===== config.mk =====
export PLATFORM = asap7
export DESIGN_NAME = sid_cycle_sched
export DESIGN_NICKNAME = d
export VERILOG_FILES = /design/src/rtl/sid_pkg.sv /design/src/rtl/sid_bus_capture.sv /design/src/rtl/sid_cycle_sched.sv
export SDC_FILE = /design/constraint.sdc
export NUM_CORES = 1
export LEC_CHECK = 0
export CAP_MARGIN = 20
export CORE_AREA = 1 1 11.3 12.5
export CORNER = TC
export DETAILED_ROUTE_END_ITERATION = 10
export DIE_AREA = 0 0 12.3 13.5
export DONT_BUFFER_PORTS = 1
export PLACE_DENSITY = 0.61
export SLEW_MARGIN = 10
export SYNTH_ARGS = -nofsm -noshare
export SYNTH_HDL_FRONTEND = slang
export SYNTH_SLANG_ARGS = --single-unit

===== constraint.sdc =====
# times in ps, capacitances in fF
create_clock -name clk -period 362 [get_ports clk]
set_input_delay 54.3 -clock clk [delete_from_list [all_inputs] [get_ports clk]]
set_output_delay 54.3 -clock clk [all_outputs]
set_load 2 [all_outputs]

===== src/rtl/sid_pkg.sv =====
// Shared types and default pass lengths for the SID cycle sequencer and write scheduler.
// Cycle values use 0 to mean idle.
package sid;

  localparam int VOICE_LAST_DEFAULT  = 18;
  localparam int FILTER_LAST_DEFAULT = 12;
  localparam int REPLAY_LAST         = 6;

  typedef logic [4:0] cycle_t;

  typedef enum logic [1:0] {
    IDLE   = 2'd0,
    VOICE  = 2'd1,
    FILTER = 2'd2
  } sched_state_t;

  typedef struct packed {
    logic [1:0] cs;
    logic [4:0] addr;
    logic [7:0] data;
  } wr_req_t;

endpackage


===== src/rtl/sid_bus_capture.sv =====
// Detects CPU writes on the falling phi2 edge and holds one pending request; the request is
// visible one clock after the edge, and an unconsumed request is overwritten with a drop pulse.
module sid_bus_capture
  import sid::*;
(
  input  logic       clk,
  input  logic       rst_n,
  input  logic       bus_phi2_i,
  input  logic       bus_r_w_n_i,
  input  logic [1:0] bus_cs_i,
  input  logic [4:0] bus_addr_i,
  input  logic [7:0] bus_data_i,
  input  logic       take_i,
  output logic       pend_vld_o,
  output wr_req_t    pend_o,
  output logic       drop_o
);

  logic    phi2_prev_q;
  logic    pend_vld_q, pend_vld_d;
  wr_req_t pend_q, pend_d;
  logic    drop_q, drop_d;
  logic    wr_detect;

  assign wr_detect = phi2_prev_q & ~bus_phi2_i & ~bus_r_w_n_i & (|bus_cs_i);

  always_comb begin
    pend_d     = pend_q;
    pend_vld_d = pend_vld_q;
    drop_d     = 1'b0;
    if (take_i) begin
      pend_vld_d = 1'b0;
    end
    // A take on the same edge hands the old entry to the scheduler, so nothing is lost then.
    if (wr_detect) begin
      pend_d.cs   = bus_cs_i;
      pend_d.addr = bus_addr_i;
      pend_d.data = bus_data_i;
      pend_vld_d  = 1'b1;
      drop_d      = pend_vld_q & ~take_i;
    end
  end

  always_ff @(posedge clk or negedge rst_n) begin
    if (!rst_n) begin
      phi2_prev_q <= 1'b0;
      pend_vld_q  <= 1'b0;
      pend_q      <= '0;
      drop_q      <= 1'b0;
    end else begin
      phi2_prev_q <= bus_phi2_i;
      pend_vld_q  <= pend_vld_d;
      pend_q      <= pend_d;
      drop_q      <= drop_d;
    end
  end

  assign pend_vld_o = pend_vld_q;
  assign pend_o     = pend_q;
  assign drop_o     = drop_q;

endmodule


===== src/rtl/sid_cycle_sched.sv =====
// Per-sample voice/filter cycle sequencer that replays one captured write in voice cycles 1..6.
// Optional SID_SCHED_STATS_EN adds saturating drop/overrun counters.
module sid_cycle_sched
  import sid::*;
#(
  parameter int VOICE_LAST  = VOICE_LAST_DEFAULT,
  parameter int FILTER_LAST = FILTER_LAST_DEFAULT
) (
  input  logic        clk,
  input  logic        rst_n,
  input  logic        start,
  input  logic        bus_phi2,
  input  logic        bus_r_w_n,
  input  logic [1:0]  bus_cs,
  input  logic [4:0]  bus_addr,
  input  logic [7:0]  bus_data,
  output logic [4:0]  voice_cycle,
  output logic [4:0]  filter_cycle,
  output logic        busy,
  output logic        wr_en,
  output logic [1:0]  wr_cs,
  output logic [4:0]  wr_addr,
  output logic [7:0]  wr_data,
  output logic        wr_drop,
  output logic        overrun
`ifdef SID_SCHED_STATS_EN
  ,
  output logic [15:0] drop_count,
  output logic [15:0] overrun_count
`endif
);

  localparam cycle_t VLAST  = cycle_t'(VOICE_LAST);
  localparam cycle_t FLAST  = cycle_t'(FILTER_LAST);
  localparam cycle_t RLAST  = cycle_t'(REPLAY_LAST);
  localparam cycle_t CYC_1  = cycle_t'(1);

  sched_state_t state_q, state_d;
  cycle_t       voice_q, voice_d;
  cycle_t       filter_q, filter_d;
  logic         take;

  logic         act_vld_q, act_vld_d;
  wr_req_t      act_q, act_d;
  logic         wr_en_q, wr_en_d;
  wr_req_t      wr_q, wr_d;
  logic         replay;

  logic         pend_vld;
  wr_req_t      pend;
  logic         drop_pulse;

  sid_bus_capture u_capture (
    .clk         (clk),
    .rst_n       (rst_n),
    .bus_phi2_i  (bus_phi2),
    .bus_r_w_n_i (bus_r_w_n),
    .bus_cs_i    (bus_cs),
    .bus_addr_i  (bus_addr),
    .bus_data_i  (bus_data),
    .take_i      (take),
    .pend_vld_o  (pend_vld),
    .pend_o      (pend),
    .drop_o      (drop_pulse)
  );

  always_comb begin
    state_d  = state_q;
    voice_d  = voice_q;
    filter_d = filter_q;
    take     = 1'b0;
    unique case (state_q)
      IDLE: begin
        voice_d  = '0;
        filter_d = '0;
        if (start) begin
          state_d = VOICE;
          voice_d = CYC_1;
          take    = 1'b1;
        end
      end
      VOICE: begin
        if (voice_q == VLAST) begin
          state_d  = FILTER;
          voice_d  = '0;
          filter_d = CYC_1;
        end else begin
          voice_d = voice_q + CYC_1;
        end
      end
      FILTER: begin
        if (filter_q == FLAST) begin
          state_d  = IDLE;
          filter_d = '0;
        end else begin
          filter_d = filter_q + CYC_1;
        end
      end
      default: begin
        state_d  = IDLE;
        voice_d  = '0;
        filter_d = '0;
      end
    endcase
  end

  // The active slot is only loaded when a pass begins, so writes seen mid-pass wait for the next one.
  always_comb begin
    act_vld_d = act_vld_q;
    act_d     = act_q;
    if (take) begin
      act_vld_d = pend_vld;
      act_d     = pend;
    end else if (voice_q == RLAST) begin
      act_vld_d = 1'b0;
    end
    replay  = act_vld_d && (voice_d >= CYC_1) && (voice_d <= RLAST);
    wr_en_d = replay;
    wr_d    = replay ? act_d : '0;
  end

  always_ff @(posedge clk or negedge rst_n) begin
    if (!rst_n) begin
      state_q   <= IDLE;
      voice_q   <= '0;
      filter_q  <= '0;
      act_vld_q <= 1'b0;
      act_q     <= '0;
      wr_en_q   <= 1'b0;
      wr_q      <= '0;
    end else begin
      state_q   <= state_d;
      voice_q   <= voice_d;
      filter_q  <= filter_d;
      act_vld_q <= act_vld_d;
      act_q     <= act_d;
      wr_en_q   <= wr_en_d;
      wr_q      <= wr_d;
    end
  end

  assign voice_cycle  = voice_q;
  assign filter_cycle = filter_q;
  assign busy         = (state_q != IDLE);
  assign wr_en        = wr_en_q;
  assign wr_cs        = wr_q.cs;
  assign wr_addr      = wr_q.addr;
  assign wr_data      = wr_q.data;
  assign wr_drop      = drop_pulse;
  // The last filter cycle still reads as busy, so a start there is rejected too.
  assign overrun      = start & busy;

`ifdef SID_SCHED_STATS_EN
  logic [15:0] drop_cnt_q, ovr_cnt_q;

  always_ff @(posedge clk or negedge rst_n) begin
    if (!rst_n) begin
      drop_cnt_q <= '0;
      ovr_cnt_q  <= '0;
    end else begin
      if (wr_drop && (drop_cnt_q != 16'hFFFF)) drop_cnt_q <= drop_cnt_q + 16'd1;
      if (overrun && (ovr_cnt_q != 16'hFFFF))  ovr_cnt_q  <= ovr_cnt_q + 16'd1;
    end
  end

  assign drop_count    = drop_cnt_q;
  assign overrun_count = ovr_cnt_q;
`endif

endmodule


==> results of run 1 <==
==> cell usage in the layout (no fill, tap or decap) <==
cell type    netlist  layout
AND3x2             9       9
AO32x1             2       2
AO31x2             1       1
INVx2              1       1
OR5x2              1       1
INVx1             29      29
OR3x1              7       7
AO21x1            24      24
OAI22x1            2       2
BUFx2              6      20
AND3x1            13      13
BUFx6f             1       1
AND2x4             1       1
AND5x1             2       2
AND2x2            19      19
AO21x2             1       1
OA21x2             1       1
BUFx3              4       3
NOR3x2             1       1
AOI21x1           16      16
BUFx4              0       9
OR2x2              6       6
NAND2x1            7       7
BUFx8              0       3
INVx3              1       4
OA211x2            1       1
AO22x1             1       1
XNOR2x2            2       2
TIEHIx1            1      62
OAI21x1            2       2
NOR2x1            18      18
INVx4              1       1
DFFASRHQNx1       62      62
AND4x1             1       1
==> Yosys cell counts, drive strengths merged <==
cell,instances
OAI21,2
NOR3,1
NOR2,18
OA21,1
AOI21,16
NAND2,7
TIEHI,1
OR2,6
OR3,7
OAI22,2
AO21,25
OA211,1
AND5,2
AO22,1
AO32,2
AO31,1
AND4,1
DFFASRHQN,62
AND3,22
XNOR2,2
INV,32
AND2,20
OR5,1
BUF,11
==> cells by family (layout without fill, tap and decap cells) <==
logic type      count (synthesis)  after routing  synth area share, %
simple gates                   85             85                20.04
flops                          62             62                59.29
compound gates                 51             51                13.64
buf+inv                        43             71                6.105
xor+xnor                        2              2               0.8091
other cells                     1             62               0.1103
==> layer usage <==
metal | GRT usage (%) | part of all wire [%] | vias to the layer above | wire [um]
M1 | - | - | 897 | -
M2 | 11.94 | 38 | 1333 | 266
M3 | 10.92 | 49 | 124 | 346
M4 | 2.830 | 8.7 | 30 | 61
M5 | 2.127 | 4.1 | 0 | 29
M6 | 0 | 0 | 0 | 0
M7 | 0 | 0 | - | 0
==> worst min path at each step <==
stage	startpoint	to	cells past startpoint
after global routing	bus_phi2	u_capture.phi2_prev_q$_DFF_PN0_	2
final	bus_phi2	u_capture.phi2_prev_q$_DFF_PN0_	2
after global placement	rst_n	filter_cycle[4]$_DFFE_PN0P_	0
after CTS	rst_n	filter_cycle[1]$_DFFE_PN0P_	1
after floorplan	rst_n	act_q[0]$_DFF_PN0_	0
after detailed placement	rst_n	filter_cycle[4]$_DFFE_PN0P_	0
==> through the flow <==
step | hold WS, ps | cells | utilization, % | total power [mW] | cell area [um^2]
after floorplan | 33.14 | 305 | - | 0.5591 | 42.31
after global placement | 34.24 | 382 | 38.02 | 0.5800 | 44.24
after detailed placement | 34.27 | 382 | 38.02 | 0.5826 | 44.24
after CTS | 0.4869 | 416 | 40.64 | 0.7317 | 47.28
after global routing | 4.153 | 417 | 40.70 | 0.7563 | 47.36
final | 8.556 | 417 | 40.70 | 0.7258 | 47.36
==> registers in the layout, summed over array words and instances, names as in the netlist <==
name                   flops
wr_cs                      2
act_q                     15
voice_cycle                5
filter_cycle               5
wr_addr                    5
act_vld_q                  1
u_capture.pend_vld_o       1
state_q                    2
u_capture.phi2_prev_q      1
u_capture.pend_o          15
u_capture.drop_o           1
wr_en                      1
wr_data                    8
==> where the power goes <==
part	switching (mW)	internal, mW
clock	0.0728	0.0714
sequential	0.0438	0.280
combinational	0.148	0.109
==> layout make-up <==
class | instances | area (um^2) | area share [%]
Sequential cell | 62 | 23.50 | 49.63
Multi-Input combinational cell | 138 | 13.68 | 28.88
Tie cell | 62 | 2.712 | 5.727
Tap cell | 84 | 2.449 | 5.172
Timing Repair Buffer | 23 | 1.895 | 4.002
Inverter | 32 | 1.487 | 3.140
Clock buffer | 13 | 1.414 | 2.986
Clock inverter | 3 | 0.2187 | 0.4618
==> worst max-delay path: cells and delay by family, from the launching register on <==
kind                   cells  cell delay (ps)
and+or+nand+nor            5              224
DFF                        1               84
buffers and inverters      1               15
==> results_dict.tcl, run 1 <==
set metrics [dict create \
    wl_per_cell_um 1.686 \
    syn_area_per_cell_um2 0.1625 \
    r2r_start "voice_cycle[3]$_DFF_PN0_" \
    critical_path_class "register to register" \
    worstPathCellList "INVx4, OR5x2, AND3x1, OR2x2, OR3x1, AND2x2" \
    clk_pin_slew_ps 20 \
    hold_buffers 18 \
    yosysSeqAreaShare_pct 59.29 \
    slowest_stage "DFFASRHQNx1" \
    drv_cap 0 \
    cts_root_buf "BUFx4" \
    drtPass1Iterations 2 \
    gp_congestion 0.5330 \
    fin_skew_ps 3.980 \
    synth_warnings 1 \
    num_rows 42 \
    cp.arrival_ps 389 \
    endpoint_kind "register" \
    drc 0 \
    fmaxAchievable_ghz 3.010 \
    drtIter0Drc 70 \
    setup_violations 0 \
    drive_above_1_share_pct 25.53 \
    postSynthCellCount 244 \
    synth_top_area_share_pct 59.29 \
    first_global_vias 2291 \
    synth_area_leader_cell "DFFASRHQNx1" \
    slew_headroom_pct 61.81 \
    final_nets 348 \
    crit_end "wr_en$_DFF_PN0_" \
    place_hpwl_um 494 \
    postCtsSetupBuffers 0 \
    ys_seq_elements 62 \
    worstMarginPinSlew_ps 122.2 \
    startpoint "voice_cycle[3]$_DFF_PN0_" \
    die-area_um2 166.1 \
    clockBufferDepth 2 \
    rsz0062_at_grt "no" \
    diodes 0 \
    area_growth_pct 19.46 \
    outcome "finished, final reports clean" \
    overflow 0 \
    htree_levels 3 \
    clock_sinks 62 \
    final_hold_viol_count 0 \
    track_usage_pct 5.644 \
    cpPeakStageDelay_ps 84 \
    via_per_inst 5.717 \
    coreArea_um2 116.3 \
    die_y_um 13.50 \
    synth_area_leaders "DFFASRHQNx1, AO21x1, AOI21x1, AND2x2, NOR2x1" \
    clk_latency_ps 62 \
    vias 2384 \
    wl_um 703 \
    synth_area_um2 39.64 \
    cp.required_ps 419 \
    startpoint_type "register" \
    cts_buffers 9 \
    r2r_end "wr_en$_DFF_PN0_" \
    finalSetupTns_ps 0 \
    pre_cts_slack_ps 29.89 \
    setup_ws_ps 29.72 \
    start_util_pct 34.07 \
    grt_pass1_wl_mm 1.163 \
    hold_class "input port to register" \
    critPathMaxFanout 16 \
    yosysUniqueCellTypes 32 \
    rr_worst_depth 6 \
    die_w_um 12.30 \
    antenna_left 0 \
    grt_max_degree 63 \
    period_needed_ps 332.3 \
    maxSlewViolCount 0 \
    cts_tree "done" \
    io_pins 49 \
    p_per_area_mw_per_mm2 15330 \
    fillCellCount 596 \
    port_buffers 0 \
    cellLeakagePower_nw 29.04 \
    max-vdd-ir-drop_mv 3.974 \
    r2r_slack_ps 30 \
    period_share_pct 91.79 \
]
No activity file was read; power rests on OpenSTA's default activity.
==> run 2, diff against run 1 <==
--- a/config.mk
+++ b/config.mk
@@ -5,11 +5,12 @@
 export SDC_FILE = /design/constraint.sdc
 export NUM_CORES = 1
 export LEC_CHECK = 0
+export ABC_AREA = 1
 export CAP_MARGIN = 20
-export CORE_AREA = 1 1 11.3 12.5
+export CORE_AREA = 1 1 11.6 12.8
 export CORNER = TC
 export DETAILED_ROUTE_END_ITERATION = 10
-export DIE_AREA = 0 0 12.3 13.5
+export DIE_AREA = 0 0 12.6 13.8
 export DONT_BUFFER_PORTS = 1
 export PLACE_DENSITY = 0.61
 export SLEW_MARGIN = 10
==> run 2 against run 1 <==
Net effect:
- synthesized cell count increased by 9.8%
- final cell count increased by 6.5%
- register-to-register slack got worse by 5 ps
- sequential power decreased by 12%
- core utilization decreased by 0.20 points
- global-route usage decreased by 0.19 points
- combinational power increased by 21%
- largest cell class unchanged
==> results_dict.tcl, run 2 <==
set metrics [dict create \
    outcome "finished, final reports clean" \
    synth_area_leader_cell "DFFASRHQNx1" \
    synth_warnings 1 \
    startpoint "voice_cycle[0]$_DFF_PN0_" \
    drv_cap 0 \
    final_cell_mix "DFFASRHQNx1, TIEHIx1, INVx1" \
    overflow 0 \
    cts_buffers 9 \
    startpoint_type "register" \
    yosysUniqueCellTypes 27 \
    via_per_inst 5.405 \
    clk_pin_slew_ps 20 \
    pre_cts_slack_ps 21.90 \
    num_rows 43 \
    clockBufferDepth 2 \
    die_w_um 12.60 \
    setup_ws_ps 24.75 \
    gp_congestion 0.4974 \
    htree_levels 3 \
    die-area_um2 173.9 \
    setup_violations 0 \
    period_share_pct 93.16 \
    endpoint_kind "register" \
    cts_tree "done" \
    max-vdd-ir-drop_mv 7.159 \
    synth_compound_area_share_pct 12.87 \
    synth-adder-area-share_pct 0 \
    place_hpwl_um 514.2 \
    min_from "start" \
    synth_comb_area_leader "simple AND/OR/NAND/NOR gates" \
    track_usage_pct 5.450 \
    p_per_area_mw_per_mm2 15110 \
    yosysSeqAreaShare_pct 56.23 \
    syn_area_per_cell_um2 0.1560 \
    synth-simple-area-share_pct 20.68 \
    cp.arrival_ps 379 \
    drtPass1Iterations 2 \
    critical_path_class "register to register" \
    synth_area_um2 41.80 \
    synthTopCellsByCount "DFFASRHQNx1, INVx1, NOR2x1" \
    clock_sinks 62 \
    period_needed_ps 337.2 \
    fillCellCount 628 \
    start_util_pct 34.19 \
    synth-xor-area-share_pct 1.151 \
    wl_um 701 \
    die_y_um 13.80 \
    fin_skew_ps 3.326 \
    r2r_start "voice_cycle[0]$_DFF_PN0_" \
    synth_area_leaders "DFFASRHQNx1, NOR2x1, INVx1, AO21x1, OA21x2" \
    slew_headroom_pct 52.96 \
    maxSlewViolCount 0 \
    antenna_left 0 \
    port_buffers 0 \
    ys_seq_elements 62 \
    cellLeakagePower_nw 28.33 \
    rsz0062_at_grt "no" \
    cp.required_ps 404 \
    drive_above_1_share_pct 26.54 \
    synth_flop_cell "DFFASRHQNx1" \
    final_nets 374 \
    grt_pass1_wl_mm 1.201 \
    drc 0 \
    synth_async_sr_flop_share_pct 100.0 \
    hold_class "input port to register" \
    diodes 0 \
    yosysMostFrequentCell "DFFASRHQNx1" \
    critPathMaxFanout 16 \
    wl_per_cell_um 1.579 \
    finalSetupTns_ps 0 \
    worstMarginPinSlew_ps 150.5 \
    coreArea_um2 122.3 \
    synth_top_area_share_pct 56.23 \
    grt_max_degree 63 \
    clk_latency_ps 61 \
    io_pins 49 \
    final_hold_viol_count 0 \
    fmaxAchievable_ghz 2.965 \
    postSynthCellCount 268 \
    vias 2400 \
    first_global_vias 2470 \
    area_growth_pct 18.45 \
    drtIter0Drc 77 \
    cts_root_buf "BUFx4" \
]
## run 2: cell count changes in the layout (fill, tap and decap cells not counted), moves of 9 or more
| cell | change |
|---|---|
| AND3x1 | -11 |
| NOR2x1 | +10 |
| AOI21x1 | -11 |
| OR2x2 | +9 |
| AND2x2 | -18 |
| OA21x2 | +15 |
| AND3x2 | -9 |
| INVx1 | +22 |
| NOR2x2 | +10 |
## run 2: cell type report
type,instances,area (um^2),area share [%]
tie,62,2.712,5.477
sequential,62,23.50,47.47
multi-input combinational,137,14.51,29.30
timing repair buffer,23,1.837,3.710
tap,86,2.508,5.065
clock buffer,13,1.575,3.180
clock inverter,2,0.1604,0.3239
inverter,59,2.712,5.477
## run 2: cells by family after synthesis
family	after synthesis
xor gates and xnor gates	3
AOI/OAI and AO/OA	53
and+or+nand+nor	81
other	1
buffers and inverters	68
DFF	62
## run 2: routing by layer
metal / wire [um] / vias to the layer above / part of all wire, % / track usage [%]
M5: 36 / 0 / 5.1 / 2.514
M6: 0 / 0 / 0 / 0
M3: 348 / 120 / 50 / 10.84
M7: 0 / - / 0 / 0
M1: - / 917 / - / -
M4: 54 / 42 / 7.7 / 2.294
M2: 261 / 1321 / 37 / 11.19
## run 2: worst max-delay path: stages (launching register included)
cell	delay [ps]
DFFASRHQNx1	99
INVx2	32
NAND2x1	31
OAI21x1	14
NAND2x1	24
INVx2	12
NAND3x1	26
NAND3x2	52
NOR2x2	19
## run 2: final timing paths
path | endpoint | slack [ps] | cells past startpoint
setup / recovery | wr_addr[3]$_DFF_PN0_ | 25 | 8
hold / removal | state_q[0]$_DFFE_PN0P_ | 8 | 2
setup reg to reg | wr_addr[3]$_DFF_PN0_ | 25 | 8
hold reg to reg | u_capture.drop_o$_DFF_PN0_ | 68 | 2
max in group asynchronous | filter_cycle[0]$_DFFE_PN0P_ | 314 | 2
min in group asynchronous | u_capture.pend_o[8]$_DFFE_PN0P_ | 13 | 2
## run 2: timing repair
item / 4_1_cts / 5_1_grt
setup buffers: 0 / 0
hold buffers: 18 / 1
hold endpoints to repair: 78 / 10
## run 2: where the power goes
group          leakage (nW)  internal [mW]  switching [mW]
Clock                  2.17         0.0817          0.0706
Sequential             9.87          0.249          0.0366
Combinational          16.3          0.122           0.188
Total                  28.3          0.452           0.296
## run 2: per-stage QoR
stage / util, % / instance area (um^2) / cells / hold WS, ps / power (mW)
after global routing: 40.50 / 49.51 / 444 / 5.085 / 0.7809
after global placement: 37.87 / 46.29 / 410 / 34.38 / 0.5921
after detailed placement: 37.87 / 46.29 / 410 / 34.61 / 0.5966
final: 40.50 / 49.51 / 444 / 8.416 / 0.7481
after floorplan: - / 44.47 / 329 / 33.14 / 0.5792
after CTS: 40.44 / 49.44 / 443 / 0.06307 / 0.7558
==> run 3, diff against run 2 <==
--- a/config.mk
+++ b/config.mk
@@ -12,6 +12,7 @@
 export DETAILED_ROUTE_END_ITERATION = 10
 export DIE_AREA = 0 0 12.6 13.8
 export DONT_BUFFER_PORTS = 1
+export GPL_TIMING_DRIVEN = 0
 export PLACE_DENSITY = 0.61
 export SLEW_MARGIN = 10
 export SYNTH_ARGS = -nofsm -noshare
==> run 3 against run 2 <==
Net effect:
- via count decreased by 1.1%
- routed wire length decreased by 0.57%
- clock power about the same
- core utilization increased by 0.45 points
- critical path type unchanged
==> results_dict.tcl, run 3 (synthesis results as in run 2) <==
set metrics [dict create \
    drv_cap 0 \
    cp.arrival_ps 383 \
    pre_cts_slack_ps 23.08 \
    setup_ws_ps 21.01 \
    die_w_um 12.60 \
    endpoint_kind "register" \
    fmaxAchievable_ghz 2.933 \
    startpoint "state_q[0]$_DFFE_PN0P_" \
    maxSlewViolCount 0 \
    p_per_area_mw_per_mm2 15200 \
    routed.top_layer "M5" \
    setup_violations 0 \
    clk_latency_ps 61 \
    cellLeakagePower_nw 29.49 \
    period_needed_ps 341.0 \
    final_hold_viol_count 0 \
    dr_wl_m4_um 46 \
    critPathMaxFanout 10 \
    die_y_um 13.80 \
    vias 2373 \
    grt_max_degree 63 \
    period_share_pct 94.20 \
    cts_buffers 9 \
    clk_pin_slew_ps 20 \
    wl_um 697 \
    drtIter0Drc 63 \
    first_global_vias 2431 \
    grt_pass1_wl_mm 1.166 \
    area_growth_pct 19.78 \
    wl_m2_um 260 \
    final_cell_mix "DFFASRHQNx1, TIEHIx1, INVx1" \
    place_hpwl_um 499.6 \
    coreArea_um2 122.3 \
    overflow 0 \
    antenna_left 0 \
    port_buffers 0 \
    drive_above_1_share_pct 26.94 \
    num_rows 43 \
    htree_levels 3 \
    hold_buffers 18 \
    r2r_start "state_q[0]$_DFFE_PN0P_" \
    rsz0062_at_grt "no" \
    startpoint_type "register" \
    finalSetupTns_ps 0 \
    utilization_pct 40.95 \
    die-area_um2 173.9 \
    track_usage_pct 5.252 \
    critical_path_class "register to register" \
    wl_per_cell_um 1.563 \
    clock_sinks 62 \
    via_per_inst 5.321 \
    worstMarginPinSlew_ps 89.58 \
    final-instance-count-excl-fill 446 \
    start_util_pct 34.19 \
    dp.cells 415 \
    gp_congestion 0.4973 \
    io_pins 49 \
    drtPass1Iterations 3 \
    outcome "finished, final reports clean" \
    clockBufferDepth 2 \
    cts_tree "done" \
    fin_skew_ps 3.653 \
    wl_m3_um 356 \
    cts_root_buf "BUFx4" \
    fillCellCount 631 \
    hold_class "input port to async pin" \
    max-vdd-ir-drop_mv 6.188 \
    final_nets 378 \
    cp.required_ps 404 \
    diodes 0 \
    drc 0 \
    postCtsSetupBuffers 0 \
    slew_headroom_pct 72.01 \
]
run 3: cell types whose count changed in the layout (fill, tap and decap cells not counted):
cell / previous run / this run
BUFx6f: 0 / 2
INVx3: 2 / 1
BUFx12f: 0 / 1
BUFx3: 4 / 0
BUFx8: 2 / 3
BUFx2: 19 / 22
INVx4: 1 / 0
BUFx4f: 0 / 1
run 3: power breakdown:
part	internal [mW]	total (mW)	switching, mW
Clock	0.0859	0.152	0.0660
Combinational	0.135	0.331	0.196
Sequential	0.249	0.278	0.0295
run 3: critical path, cell delays in order (launching register included):
cell,delay [ps]
DFFASRHQNx1,87
INVx2,25
NOR2x1,21
INVx1,25
OAI21x1,21
NAND2x1,23
INVx2,13
NAND3x1,26
NAND3x2,28
BUFx12f,31
NOR2x2,12
run 3: path summary, 6_finish.rpt:
path                                                    endpoint  slack, ps  cells after the start
worst min-delay path            u_capture.pend_o[14]$_DFFE_PN0P_          1                      1
worst min register to register        u_capture.drop_o$_DFF_PN0_         70                      2
max in group asynchronous            filter_cycle[2]$_DFFE_PN0P_        329                      1
worst max-delay path                          wr_cs[0]$_DFF_PN0_         21                     10
min in group clk                 u_capture.phi2_prev_q$_DFF_PN0_         10                      2
worst max register to register                wr_cs[0]$_DFF_PN0_         21                     10
run 3: cell type report:
class | count | area, um^2 | share of cell area (%)
Tie cell | 62 | 2.712 | 5.416
Buffer | 9 | 1.035 | 2.068
Timing Repair Buffer | 18 | 1.414 | 2.825
Clock buffer | 13 | 1.677 | 3.349
Multi-Input combinational cell | 137 | 14.51 | 28.97
Inverter | 59 | 2.712 | 5.416
Tap cell | 86 | 2.508 | 5.009
Sequential cell | 62 | 23.50 | 46.94
run 3: stage by stage:
| stage | cell area (um^2) | power [mW] | hold slack, ps |
|---|---|---|---|
| after detailed placement | 46.98 | 0.6104 | 34.19 |
| after global placement | 46.98 | 0.6077 | 34.44 |
| after CTS | 50.07 | 0.7696 | 2.600 |
| final | 50.07 | 0.7612 | 1.168 |
| after global routing | 50.07 | 0.7942 | 1.685 |
| after floorplan | 44.47 | 0.5792 | 33.14 |
run 3: per-layer routing:
layer  global-route usage, %  up-vias
M1                         -      923
M2                     10.27     1321
M3                     10.88       93
M4                     2.226       36
M5                     2.398        0
M6                         0        0
M7                         0        -
